[config.mk]
export PLATFORM = ihp-sg13g2
export DESIGN_NAME = uart_receiver
export DESIGN_NICKNAME = d
export VERILOG_FILES = /design/src/rtl/uart_receiver.sv
export SDC_FILE = /design/constraint.sdc
export NUM_CORES = 1
export LEC_CHECK = 0
export BUFFER_PORTS_ARGS = -buffer_cell sg13g2_buf_2
export CAP_MARGIN = 20
export CORE_MARGIN = 17
export CORE_UTILIZATION = 58
export DETAILED_ROUTE_END_ITERATION = 8
export HOLD_SLACK_MARGIN = 0.06
export PLACE_DENSITY = 0.84
export SYNTH_ARGS = -nofsm -noshare
export SYNTH_HDL_FRONTEND = slang
export SYNTH_SLANG_ARGS = --single-unit
[constraint.sdc]
create_clock -name clk -period 1.9 [get_ports clk]
set_clock_uncertainty 0.2 [all_clocks]
set_input_delay 0.38 -clock clk [delete_from_list [all_inputs] [get_ports clk]]
set_output_delay 0.38 -clock clk [all_outputs]
set_load 0.005 [all_outputs]
[src/rtl/uart_receiver.sv]
// 8N1 UART receiver: two-flop synchronized rx, mid-bit sampling FSM, and a
// one-byte holding register with data_valid/data_ready handshake.
module uart_receiver #(
  parameter int BAUD_RATE  = 9600,
  parameter int CLOCK_FREQ = 50000000
) (
  input  logic       clk,
  input  logic       rst_n,
  input  logic       rx,
  input  logic       data_ready,
  output logic [7:0] data_out,
  output logic       data_valid,
  output logic       frame_error,
  output logic       overrun,
  output logic       busy
);

  localparam int BIT_TIME = CLOCK_FREQ / BAUD_RATE;
  localparam int HALF_BIT = BIT_TIME / 2;
  localparam logic [15:0] BIT_LAST  = 16'(BIT_TIME - 1);
  localparam logic [15:0] HALF_LAST = 16'(HALF_BIT - 1);

  typedef enum logic [1:0] {IDLE, START, DATA, STOP} state_t;

  state_t      state_q, state_d;
  logic [15:0] cnt_q, cnt_d;
  logic [2:0]  bit_q, bit_d;
  logic [7:0]  shift_q, shift_d;
  logic [7:0]  data_q, data_d;
  logic        valid_q, valid_d;
  logic        ferr_q, ferr_d;
  logic        ovr_q, ovr_d;
  logic        rx_meta_q, rx_s_q;
  logic        load;

  // Synchronizer flops reset high so a released reset never looks like a start edge.
  always_ff @(posedge clk or negedge rst_n) begin
    if (!rst_n) begin
      rx_meta_q <= 1'b1;
      rx_s_q    <= 1'b1;
      state_q   <= IDLE;
      cnt_q     <= '0;
      bit_q     <= '0;
      data_q    <= 8'h00;
      valid_q   <= 1'b0;
      ferr_q    <= 1'b0;
      ovr_q     <= 1'b0;
    end else begin
      rx_meta_q <= rx;
      rx_s_q    <= rx_meta_q;
      state_q   <= state_d;
      cnt_q     <= cnt_d;
      bit_q     <= bit_d;
      data_q    <= data_d;
      valid_q   <= valid_d;
      ferr_q    <= ferr_d;
      ovr_q     <= ovr_d;
    end
  end

  always_ff @(posedge clk) begin
    shift_q <= shift_d;
  end

  always_comb begin
    state_d = state_q;
    cnt_d   = cnt_q + 16'd1;
    bit_d   = bit_q;
    shift_d = shift_q;
    load    = 1'b0;
    ferr_d  = 1'b0;
    case (state_q)
      IDLE: begin
        cnt_d = '0;
        if (!rx_s_q) state_d = START;
      end
      START: begin
        if (cnt_q == HALF_LAST) begin
          cnt_d = '0;
          if (!rx_s_q) begin
            state_d = DATA;
            bit_d   = '0;
          end else begin
            state_d = IDLE;
          end
        end
      end
      DATA: begin
        if (cnt_q == BIT_LAST) begin
          cnt_d          = '0;
          shift_d[bit_q] = rx_s_q;
          if (bit_q == 3'd7) state_d = STOP;
          else               bit_d   = bit_q + 3'd1;
        end
      end
      STOP: begin
        if (cnt_q == BIT_LAST) begin
          cnt_d   = '0;
          state_d = IDLE;
          if (rx_s_q) load   = 1'b1;
          else        ferr_d = 1'b1;
        end
      end
      default: state_d = IDLE;
    endcase
  end

  // A fresh byte wins over a simultaneous acknowledge and is not an overrun then.
  always_comb begin
    data_d  = data_q;
    valid_d = valid_q;
    ovr_d   = 1'b0;
    if (load) begin
      data_d  = shift_q;
      valid_d = 1'b1;
      ovr_d   = valid_q && !data_ready;
    end else if (data_ready) begin
      valid_d = 1'b0;
    end
  end

  assign data_out    = data_q;
  assign data_valid  = valid_q;
  assign frame_error = ferr_q;
  assign overrun     = ovr_q;
  assign busy        = (state_q != IDLE);

endmodule

# Yosys cells after proc, flatten, opt, wreduce, memory -nomap -nowiden
# Cells that the tools add are included.
[word_totals]
reg_bits = 42
in_bits = 4
out_inout_bits = 12
[classes]
n_addsub = 2
n_lt_le_gt_ge = 2
n_eq_ne = 13
mux = 27
reduce_logical = 11
[ops]
columns = ["cell", "n"]
rows = [
  ["16-bit one-hot mux with 3 select lines", 1],
  ["16-bit two-way mux", 2],
  ["16-bit by 1-bit adder with 16-bit output (second input constant)", 1],
  ["16-bit by 12-bit equality test with 1-bit output (second input constant)", 1],
  ["16-bit by 13-bit equality test with 1-bit output (second input constant)", 1],
  ["2-bit inequality test (second input constant)", 7],
  ["2-bit two-way mux", 6],
  ["3-bit two-way mux", 4],
  ["1-bit two-way mux", 10],
  ["5-bit AND reduction", 2],
  ["8-bit bitwise mux", 1],
  ["2-bit one-hot mux with 4 select lines", 1],
  ["3-bit one-hot mux with 2 select lines", 1],
  ["2-bit nonzero test", 3],
  ["2-bit equality test (second input constant)", 2],
  ["3-bit by 4-bit less-than comparator with 1-bit output (second input constant)", 1],
  ["3-bit by 1-bit adder with 3-bit output (second input constant)", 1],
  ["1-bit demux with 3-bit select", 1],
  ["3-bit equality test (second input constant)", 1],
  ["3-bit by 1-bit greater-or-equal comparator with 1-bit output (second input constant)", 1],
  ["2-bit by 1-bit equality test with 1-bit output (second input constant)", 1],
  ["1-bit logical AND", 2],
  ["2-bit zero test", 1],
  ["2-bit AND reduction", 1],
  ["2 further kinds", 2],
]

# Longest topological paths before layout
# Gate-level depths: netlist of the first run.
[depth]
depth_word = 5
ltp_mapped = 6
depth_no_buf = 5

# Least setup slack after synthesis of the first run
# No wires, ideal clock.
[synth_path]
kind = "register to register"
startpoint = "register cnt_q[8]"
endpoint = "register data_q[1], in the netlist data_out[1]"
setup_time_ns = 0.122
arrival_ns = 1.073
required_time_ns = 1.578
setup_slack_ns = 0.505
path_stages_with_launch = 6
path_buffers = 0
period_less_slack_ns = 1.395
cell_sequence = "dfrbpq_1 -> nor4_2 -> nor2b_2 -> nand3_1 -> nor3_2 -> mux2_1"
[synth_between]
elab_chain_len = 3
[synth_rtl]
columns = ["element", "line_no", "rtl"]
rows = [
  ["start: declaration", "26", "logic [15:0] cnt_q, cnt_d;"],
  ["start signal: assignment", "52", "cnt_q <= cnt_d;"],
  ["16-bit by 13-bit equality test with 1-bit output", "97", "if (cnt_q == BIT_LAST) begin"],
  ["1-bit two-way mux", "97", ""],
  ["1-bit two-way mux", "72", "case (state_q)"],
  ["end signal: assignment", "54", "data_q <= data_d;"],
  ["end: declaration", "29", "logic [7:0] data_q, data_d;"],
]
# Every way passes these cells.
# A chain may end at the register's enable or synchronous reset.

# Worst setup path after layout of the first run
[layout_path]
startpoint = "register cnt_q[10]"
endpoint = "register data_q[7], in the netlist data_out[7]"
# Same word-level chain as after synthesis.

==> results of run 1 <==
==> sequential cells by signal, indices dropped and copies added, names as in the netlist <==
register,cells
cnt_q,16
state_q,2
rx_s_q,1
rx_meta_q,1
frame_error,1
overrun,1
data_valid,1
bit_q,3
data_out,8
shift_q,8
==> cell type report <==
type,instances,share of cell area
inverter,10,0.0134
timing repair buffer,26,0.0579
clock inverter,6,0.00801
tie,8,0.0142
sequential,42,0.505
multi-input combinational,132,0.370
clock buffer,9,0.0321
==> placed cells by master (no fill, tap or decap), types with 2 or more instances in the layout <==
cell type,count
nor4_1,4
and2_1,3
nand4_1,4
xnor2_1,7
nor2b_1,4
nor3_2,3
inv_1,16
and3_2,2
nand2_1,13
a21oi_1,6
buf_1,8
nor3_1,3
buf_4,9
dfrbpq_1,42
o21ai_1,2
nand3_1,13
buf_2,16
dlygate4sd3_1,2
tiehi,8
xor2_1,8
nor2_1,21
a221oi_1,2
a22oi_1,2
nor4_2,3
mux2_1,17
nand2b_1,5
and3_1,4
==> final timing paths <==
check | to | from | slack (ns) | cells after the start
max | data_out[7] | cnt_q[10] | 0.34 | 5
min | overrun | data_ready | 0.09 | 2
max reg2reg | data_out[7] | cnt_q[10] | 0.34 | 5
min reg2reg | data_valid | data_valid | 0.11 | 2
max in group asynchronous | cnt_q[9] | rst_n | 0.88 | 3
min in group asynchronous | data_valid | rst_n | 0.17 | 1
==> power breakdown <==
group          internal [mW]  switching [mW]  total [mW]
Combinational         0.0671          0.0679       0.135
Clock                  0.183           0.196       0.380
Sequential              1.29          0.0623        1.35
Total                   1.54           0.327        1.86
==> through the flow <==
step | setup slack (ns) | hold WS (ns)
floorplan | 0.505 | -0.0164
detailed placement | 0.335 | -0.0145
finish | 0.342 | 0.0907
CTS | 0.330 | 0.0841
global route | 0.217 | 0.0692
global placement | 0.405 | -0.0138
==> cell usage after synthesis <==
cell / count / area share
a21o_1: 1 / 0.0035
a21oi_1: 6 / 0.015
a221oi_1: 2 / 0.0080
a22oi_1: 2 / 0.0060
and2_1: 3 / 0.0075
and3_1: 4 / 0.014
and3_2: 2 / 0.0070
and4_1: 1 / 0.0040
buf_1: 2 / 0.0040
dfrbpq_1: 42 / 0.57
inv_1: 10 / 0.015
mux2_1: 17 / 0.085
nand2_1: 13 / 0.026
nand2b_1: 5 / 0.012
nand3_1: 13 / 0.032
nand3b_1: 1 / 0.0035
nand4_1: 4 / 0.012
nor2_1: 21 / 0.042
nor2_2: 1 / 0.0030
nor2b_1: 4 / 0.010
nor2b_2: 1 / 0.0035
nor3_1: 3 / 0.0075
nor3_2: 3 / 0.013
nor4_1: 4 / 0.012
nor4_2: 3 / 0.018
o21ai_1: 2 / 0.0050
or4_1: 1 / 0.0040
tiehi: 1 / 0.0020
xnor2_1: 7 / 0.028
xor2_1: 8 / 0.032
==> worst max-delay path, delay by kind of cell (launching register included) <==
kind             cells  cell delay (ns)
flip-flops           1             0.24
multiplexers         1             0.24
AND/OR/NAND/NOR      4             0.77
==> routing by layer <==
metal,GRT usage,share of wire,up-vias
Metal5,0,0,-
Metal1,-,-,762
Metal2,0.159,0.51,627
Metal3,0.0952,0.43,46
Metal4,0.00151,0.058,0
==> timing repair <==
| action | CTS | global route |
|---|---|---|
| setup endpoints to repair | 0 | 0 |
| setup buffers | 0 | 0 |
| hold buffers | 2 | 0 |
| endpoints found under the hold margin | 2 | 0 |
==> cell families (layout without fill, tap and decap cells) <==
logic type	Yosys count	after routing	synth area share
muxes	17	17	0.0847
AOI/OAI and AO/OA	13	13	0.0374
and+or+nand+nor	87	87	0.232
DFF	42	42	0.565
xor gates and xnor gates	15	15	0.0598
buffers and inverters	12	51	0.0189
other	1	8	0.00199
==> flow_summary.json, run 1 <==
{
  "synthCells": 187,
  "detail_route.wirelength_um": 5220,
  "drive_gt1_frac": 0.150,
  "post-place-cells": 216,
  "antenna_found_initial": 0,
  "crit_slowest_cell": "nor3_2",
  "cts-root-buf": "buf_4",
  "tightest_slew_ns": 0.354,
  "dp_hpwl_um": 4000,
  "critPathLaunchType": "flip-flop",
  "endpoint_kind": "flip-flop",
  "design.die.area_um2": 12800,
  "max-cap-violations": 0,
  "syn_area_per_cell_um2": 19.5,
  "min_period_ns": 1.56,
  "cts_htree_levels": 3,
  "io_buffers": 15,
  "vias": 1435,
  "wl_metal4_um": 301,
  "hold_violations": 0,
  "wl_metal3_um": 2260,
  "grt_pass1_wl_um": 8630,
  "vdd_drop_max_mv": 2.60,
  "drv_fanout": 0,
  "power_leakage_nw": 140,
  "seqCellArea_um2": 2060,
  "timing.final.max_slew_violations": 0,
  "placed_area_um2": 3880,
  "critPathMaxFanout": 8,
  "final_cells": 233,
  "multi_input_area_um2": 1510,
  "crit_chain": "nor2b_1 -> and4_1 -> nand3_1 -> nor3_2 -> mux2_1",
  "wl_metal2_um": 2660,
  "grt_pass1_vias": 1436,
  "total_power_mw": 1.86,
  "setup_tns_ns": 0,
  "die_w_um": 113,
  "clockBufferDepth": 2,
  "num_tap_cells": 0,
  "worstPathArrival_ns": 1.47,
  "clk_latency_ns": 0.22,
  "hp-class": "in -> reg",
  "cts_tree": "built",
  "p_per_area_nw_per_um2": 457,
  "max_freq_mhz": 642,
  "start_util": 0.612,
  "fin_util": 0.685,
  "fill_cells": 259,
  "wire_per_inst_um": 22.4,
  "synth_cell_type_count": 30,
  "ys_warn_count": 1,
  "diodes": 0,
  "rsz0062_at_grt": "false",
  "gp_congestion": 0.469,
  "crit_required_ns": 1.81,
  "setup.worst_path.class": "reg -> reg",
  "die_h_um": 113,
  "slew_headroom": 0.859,
  "rows": 20,
  "ys_seq_elements": 42,
  "slowest_delay_ns": 0.31,
  "coreArea_um2": 5950,
  "status": "finished clean",
  "yosysSeqAreaShare": 0.565,
  "cts.clk_slew.worst_paths_ns": 0.04,
  "ioPinCount": 16,
  "layout.nets": 233,
  "syn_area_um2": 3640,
  "grt-ovfl-total": 0,
  "cts_sinks": 42,
  "ctsResizeCount": 0,
  "grt_max_degree": 9,
  "final_area_um2": 4080,
  "synthToLayoutAreaGrowth_pct": 12.0,
  "firstDrtPassIters": 4,
  "grt_use_total": 0.0619,
  "finalCritPeriodShare": 0.820,
  "drc": 0,
  "drt.antenna.violating_nets": 0,
  "vias_per_cell": 6.16,
  "setup_violations": 0,
  "initialDrtViolationCount": 107,
  "cts_made_buffers": 9
}
(Power assumes the default switching activity.)
==> inputs of run 2 (changes only) <==
--- a/config.mk
+++ b/config.mk
@@ -8,10 +8,10 @@
 export BUFFER_PORTS_ARGS = -buffer_cell sg13g2_buf_2
 export CAP_MARGIN = 20
 export CORE_MARGIN = 17
-export CORE_UTILIZATION = 58
+export CORE_UTILIZATION = 53
 export DETAILED_ROUTE_END_ITERATION = 8
 export HOLD_SLACK_MARGIN = 0.06
-export PLACE_DENSITY = 0.84
+export PLACE_DENSITY = 0.81
 export SYNTH_ARGS = -nofsm -noshare
 export SYNTH_HDL_FRONTEND = slang
 export SYNTH_SLANG_ARGS = --single-unit
==> constraint.sdc (replaced) <==
create_clock -name clk -period 1.3 [get_ports clk]
set_clock_uncertainty 0.2 [all_clocks]
set_input_delay 0.26 -clock clk [delete_from_list [all_inputs] [get_ports clk]]
set_output_delay 0.26 -clock clk [all_outputs]
set_load 0.005 [all_outputs]
==> run 2 against run 1 <==
- the run now ends with setup timing unresolved
- sequential share of layout area down 6.0 points
- register-to-register slack worse by 0.49 ns
- via count up 11%
- die area up 6.6%
- sequential cell count unchanged
- largest power group unchanged
- highest routed layer unchanged
==> flow_summary.json, run 2 (synthesis gave the netlist of run 1 again) <==
{
  "status": "finished, violations left",
  "violations": "setup timing",
  "max_freq_mhz": 692,
  "drt.antenna.violating_nets": 0,
  "cts_tree": "built",
  "slew_headroom": 0.911,
  "max-cap-violations": 0,
  "worstPathArrival_ns": 1.35,
  "io_buffers": 15,
  "clockBufferDepth": 2,
  "regMostFlops": "cnt_q",
  "drv_fanout": 0,
  "firstDrtPassIters": 4,
  "endpoint_kind": "flip-flop",
  "grt_pass1_wl_um": 9370,
  "start_util": 0.555,
  "synthToLayoutAreaGrowth_pct": 27.9,
  "cts_made_buffers": 9,
  "rsz0062_at_grt": "true",
  "grt_pass1_vias": 1574,
  "hold_violations": 0,
  "mostFrequentLayoutCells": "45 x buf_1, 34 x dfrbpq_1, 28 x buf_2",
  "metal2_usage": 0.168,
  "crit_chain": "nor2_1 -> nand3_1 -> buf_1 -> nor4_2 -> nand3_1 -> mux2_1",
  "num_tap_cells": 0,
  "rows": 21,
  "post-place-cells": 254,
  "finalCritPeriodShare": 1.11,
  "antenna_found_initial": 0,
  "final_area_um2": 4660,
  "wire_per_inst_um": 21.0,
  "placed_area_um2": 4200,
  "grt_max_degree": 9,
  "drive_gt1_frac": 0.265,
  "cts.clk_slew.worst_paths_ns": 0.05,
  "initialDrtViolationCount": 57,
  "grtUsagemetal3": 0.0881,
  "cts_sinks": 42,
  "p_per_area_nw_per_um2": 622,
  "grt-ovfl-total": 0,
  "critPathMaxFanout": 4,
  "gp_congestion": 0.444,
  "setup_tns_ns": -2.26,
  "total_power_mw": 2.90,
  "setup_violations": 33,
  "timing.final.max_slew_violations": 0,
  "largest_register_ffs": 16,
  "die_h_um": 117,
  "critPathLaunchType": "flip-flop",
  "cts_htree_levels": 3,
  "final_cells": 287,
  "grt.metal4_usage": 0,
  "setup.worst_path.class": "reg -> reg",
  "hp-class": "reg -> reg",
  "die_w_um": 117,
  "layout_commonest_cell": "buf_1",
  "slowest_delay_ns": 0.21,
  "cts-root-buf": "buf_4",
  "design.die.area_um2": 13700,
  "diodes": 0,
  "worst_path_most_repeated_cell": "nand3_1",
  "tightest_slew_ns": 0.224,
  "rrSetupSlack_ns": -0.14,
  "ioPinCount": 16,
  "detail_route.wirelength_um": 6020,
  "grt-busiest-layer": "Metal2",
  "worst_slack_ns": -0.144,
  "drc": 0,
  "layout.nets": 286,
  "clk_latency_ns": 0.23,
  "grt_use_total": 0.0615,
  "crit_required_ns": 1.21,
  "crit_slowest_cell": "dfrbpq_1",
  "dp_hpwl_um": 4220,
  "power_leakage_nw": 146,
  "vias_per_cell": 5.54,
  "vias": 1591,
  "vdd_drop_max_mv": 7.71,
  "min_period_ns": 1.44,
  "coreArea_um2": 6550
}
run 2: critical path: cells and delay by family (launching register included):
kind	cells	cell delay (ns)
AND/OR/NAND/NOR	4	0.65
flip-flops	1	0.21
buffers and inverters	1	0.11
multiplexers	1	0.15
run 2: what timing repair did:
item,4_1_cts,5_1_grt
setup buffers,9,8
hold buffers,3,1
pin swaps,23,15
resized for setup,13,17
setup endpoints to repair,35,38
endpoints found under the hold margin,4,3
run 2: power breakdown:
| group | total [mW] | switching [mW] | internal, mW |
|---|---|---|---|
| combinational | 0.372 | 0.182 | 0.190 |
| clock | 0.571 | 0.294 | 0.277 |
| sequential | 1.95 | 0.0618 | 1.89 |
run 2: final timing paths:
path	start	endpoint	depth (start not counted)
worst max register to register	cnt_q[9]	shift_q[4]	6
max in group asynchronous	rst_n	data_valid	3
worst max-delay path	cnt_q[9]	shift_q[4]	6
worst min-delay path	data_valid	overrun	2
worst min register to register	data_valid	overrun	2
min in group asynchronous	rst_n	cnt_q[2]	2
run 2: through the flow:
| step | setup WS, ns | util | hold slack (ns) |
|---|---|---|---|
| final | -0.144 | 0.710 | 0.0962 |
| after global routing | -0.234 | 0.710 | 0.112 |
| after detailed placement | -0.104 | 0.640 | -0.0112 |
| after global placement | -0.0834 | 0.640 | -0.0127 |
| after CTS | -0.0785 | 0.693 | 0.0704 |
| after floorplan | -0.0907 | - | -0.0164 |
run 2: cell type report:
class / instances / area, um2
inverters: 10 / 54.4
multi-input cells: 132 / 1600
repair buffers: 79 / 700
flip-flops and latches: 42 / 2070
clock buffers: 10 / 138
fillers: 294 / 1900
clock inverters: 6 / 32.7
tie cells: 8 / 58.1
run 2: layer usage:
metal,part of all wire,wire (um),vias up
Metal5,0,0,-
Metal3,0.41,2460,40
Metal2,0.55,3320,679
Metal4,0.039,233,0
Metal1,-,-,872
==> inputs of run 3 (changes only) <==
--- a/config.mk
+++ b/config.mk
@@ -5,13 +5,16 @@
 export SDC_FILE = /design/constraint.sdc
 export NUM_CORES = 1
 export LEC_CHECK = 0
+export ABC_AREA = 1
 export BUFFER_PORTS_ARGS = -buffer_cell sg13g2_buf_2
 export CAP_MARGIN = 20
+export CELL_PAD_IN_SITES_DETAIL_PLACEMENT = 1
+export CELL_PAD_IN_SITES_GLOBAL_PLACEMENT = 1
 export CORE_MARGIN = 17
-export CORE_UTILIZATION = 53
+export CORE_UTILIZATION = 42
 export DETAILED_ROUTE_END_ITERATION = 8
 export HOLD_SLACK_MARGIN = 0.06
-export PLACE_DENSITY = 0.81
+export PLACE_DENSITY = 0.8
 export SYNTH_ARGS = -nofsm -noshare
 export SYNTH_HDL_FRONTEND = slang
 export SYNTH_SLANG_ARGS = --single-unit
==> run 3 against run 2 <==
- the flow still finishes with violations (setup timing)
- register-to-register slack got worse by 0.13 ns
- sequential cell count did not move
- routed wire length rose by 48%
- count of clock-buffer cells in the layout fell by 1
- largest cell class unchanged
==> flow_summary.json, run 3 <==
{
  "synth.top_cell.area_share": 0.604,
  "clockBufferDepth": 2,
  "coreArea_um2": 7800,
  "gp_congestion": 0.452,
  "clk_latency_ns": 0.24,
  "synth_commonest_cells": "42 x dfrbpq_1, 30 x inv_1, 27 x nor2_1",
  "rows": 23,
  "wl_metal4_um": 331,
  "grt_max_degree": 9,
  "wire_per_inst_um": 28.4,
  "die_h_um": 124,
  "yosysTopAreaCell": "dfrbpq_1",
  "timing.rr.start": "cnt_q[0]",
  "synthCells": 199,
  "crit_end": "bit_q[2]",
  "syn_area_per_cell_um2": 17.1,
  "synth_cell_type_count": 22,
  "crit_start": "cnt_q[0]",
  "layout_commonest_cell": "buf_1",
  "placed_area_um2": 4080,
  "yosysMostFrequentCell": "dfrbpq_1",
  "dp_hpwl_um": 4960,
  "vias_per_cell": 6.11,
  "ys_dominant_reg_cell": "dfrbpq_1",
  "timing.final.max_slew_violations": 0,
  "ioPinCount": 16,
  "synthToLayoutAreaGrowth_pct": 39.9,
  "crit_required_ns": 1.20,
  "p_per_area_nw_per_um2": 652,
  "die_w_um": 124,
  "setup_violations": 35,
  "drt.antenna.violating_nets": 0,
  "final_area_um2": 4770,
  "max-cap-violations": 0,
  "cts_made_buffers": 9,
  "syn_area_um2": 3410,
  "grt_pass1_vias": 1923,
  "firstDrtPassIters": 4,
  "yosysSeqAreaShare": 0.604,
  "cts-root-buf": "buf_4",
  "hold_ws_ns": 0.108,
  "num_tap_cells": 0,
  "slew_headroom": 0.907,
  "hp-class": "reg -> reg",
  "worstPathArrival_ns": 1.48,
  "max_freq_mhz": 635,
  "endpoint_kind": "flip-flop",
  "drc": 0,
  "regMostFlops": "cnt_q",
  "critPathLaunchType": "flip-flop",
  "finalCritPeriodShare": 1.21,
  "min_period_ns": 1.58,
  "critPathMaxFanout": 4,
  "vias": 1912,
  "cts_htree_levels": 3,
  "wl_metal2_um": 5180,
  "drv_fanout": 0,
  "cts_tree": "built",
  "mostFrequentLayoutCells": "55 x buf_1, 36 x dfrbpq_1, 26 x inv_1",
  "slowest_delay_ns": 0.24,
  "io_buffers": 15,
  "cts.clk_slew.worst_paths_ns": 0.05,
  "regToRegEndpoint": "bit_q[2]",
  "rsz0062_at_grt": "true",
  "grt-ovfl-total": 0,
  "grt_pass1_wl_um": 12200,
  "status": "finished, violations left",
  "design.die.area_um2": 15400,
  "diodes": 0,
  "layout.nets": 313,
  "ff2ff_path_depth": 8,
  "synthTopCellsByArea": "dfrbpq_1 60%, nor2_1 5.8%, nor3_1 5.3%, inv_1 4.8%, o21ai_1 4.3%",
  "crit_chain": "nand2_2 -> buf_1 -> nor3_2 -> nand4_1 -> o21ai_1 -> nand3_1 -> nand3b_1 -> a21oi_1",
  "rrSetupSlack_ns": -0.28,
  "largest_register_ffs": 16,
  "power_leakage_nw": 179,
  "grt_use_total": 0.0720,
  "detail_route.wirelength_um": 8880,
  "antenna_found_initial": 0,
  "initialDrtViolationCount": 126,
  "hold_violations": 0,
  "worst_slack_ns": -0.276,
  "ys_seq_elements": 42,
  "start_util": 0.437,
  "vdd_drop_max_mv": 4.45,
  "violations": "setup timing",
  "drive_gt1_frac": 0.339,
  "ys_warn_count": 1,
  "crit_slowest_cell": "nand3_1",
  "setup.worst_path.class": "reg -> reg",
  "wl_metal3_um": 3360,
  "cts_sinks": 42,
  "tightest_slew_ns": 0.232
}
run 3: what timing repair did:
| item | CTS | global route |
|---|---|---|
| resized for setup | 32 | 36 |
| pin swaps | 10 | 14 |
| setup buffers | 21 | 6 |
| setup endpoints to repair | 35 | 38 |
| hold endpoints to repair | 4 | 1 |
| hold buffers | 3 | 1 |
run 3: area by class of cell:
type / count / area (um2)
clock inverters: 6 / 32.7
repair buffers: 93 / 876
tie cells: 8 / 58.1
fillers: 521 / 3040
multi-input cells: 125 / 1410
clock buffers: 9 / 131
inverters: 30 / 196
flip-flops and latches: 42 / 2070
run 3: routing by layer:
| layer | part of all wire | GRT usage | vias up |
|---|---|---|---|
| Metal1 | - | - | 910 |
| Metal2 | 0.58 | 0.202 | 938 |
| Metal3 | 0.38 | 0.0986 | 62 |
| Metal4 | 0.037 | 0.000925 | 2 |
| Metal5 | 0.0016 | 0 | - |
run 3: how the worst min path moves through the flow:
stage,start,end,cells after the start
CTS,rst_n,data_out[7],1
global placement,rx_meta_q,rx_s_q,0
finish,shift_q[1],shift_q[1],2
detailed placement,rx_meta_q,rx_s_q,0
global route,shift_q[1],shift_q[1],2
floorplan,rx_meta_q,rx_s_q,0
run 3: logic make-up (layout without fill, tap and decap cells):
family / after synthesis / after routing / share of synthesized area
and+or+nand+nor: 95 / 95 / 0.246
DFF: 42 / 42 / 0.604
buffers and inverters: 31 / 138 / 0.0506
AOI/OAI and AO/OA: 23 / 23 / 0.0612
muxes: 6 / 6 / 0.0319
other: 1 / 8 / 0.00213
xor gates and xnor gates: 1 / 1 / 0.00426
run 3: stage by stage:
stage / utilization / setup slack [ns] / cells / power (mW) / TNS [ns]
finish: 0.611 / -0.276 / 313 / 3.11 / -5.97
global route: 0.611 / -0.415 / 313 / 3.22 / -9.78
CTS: 0.586 / -0.164 / 313 / 2.97 / -3.43
detailed placement: 0.522 / -0.218 / 276 / 2.36 / -4.62
global placement: 0.522 / -0.171 / 276 / 2.33 / -3.82
floorplan: - / -0.209 / 206 / 2.13 / -1.70
run 3: worst max-delay path, delay by kind of cell, from the launching register on:
kind	cells	cell delay [ns]
compound gates	2	0.30
buf+inv	1	0.09
flops	1	0.20
simple gates	5	0.67
run 3: where the power goes:
part           internal (mW)  switching [mW]  total (mW)
Sequential              1.85          0.0328        1.88
Combinational          0.244           0.399       0.643
Clock                  0.268           0.315       0.583
Total                   2.36           0.747        3.11
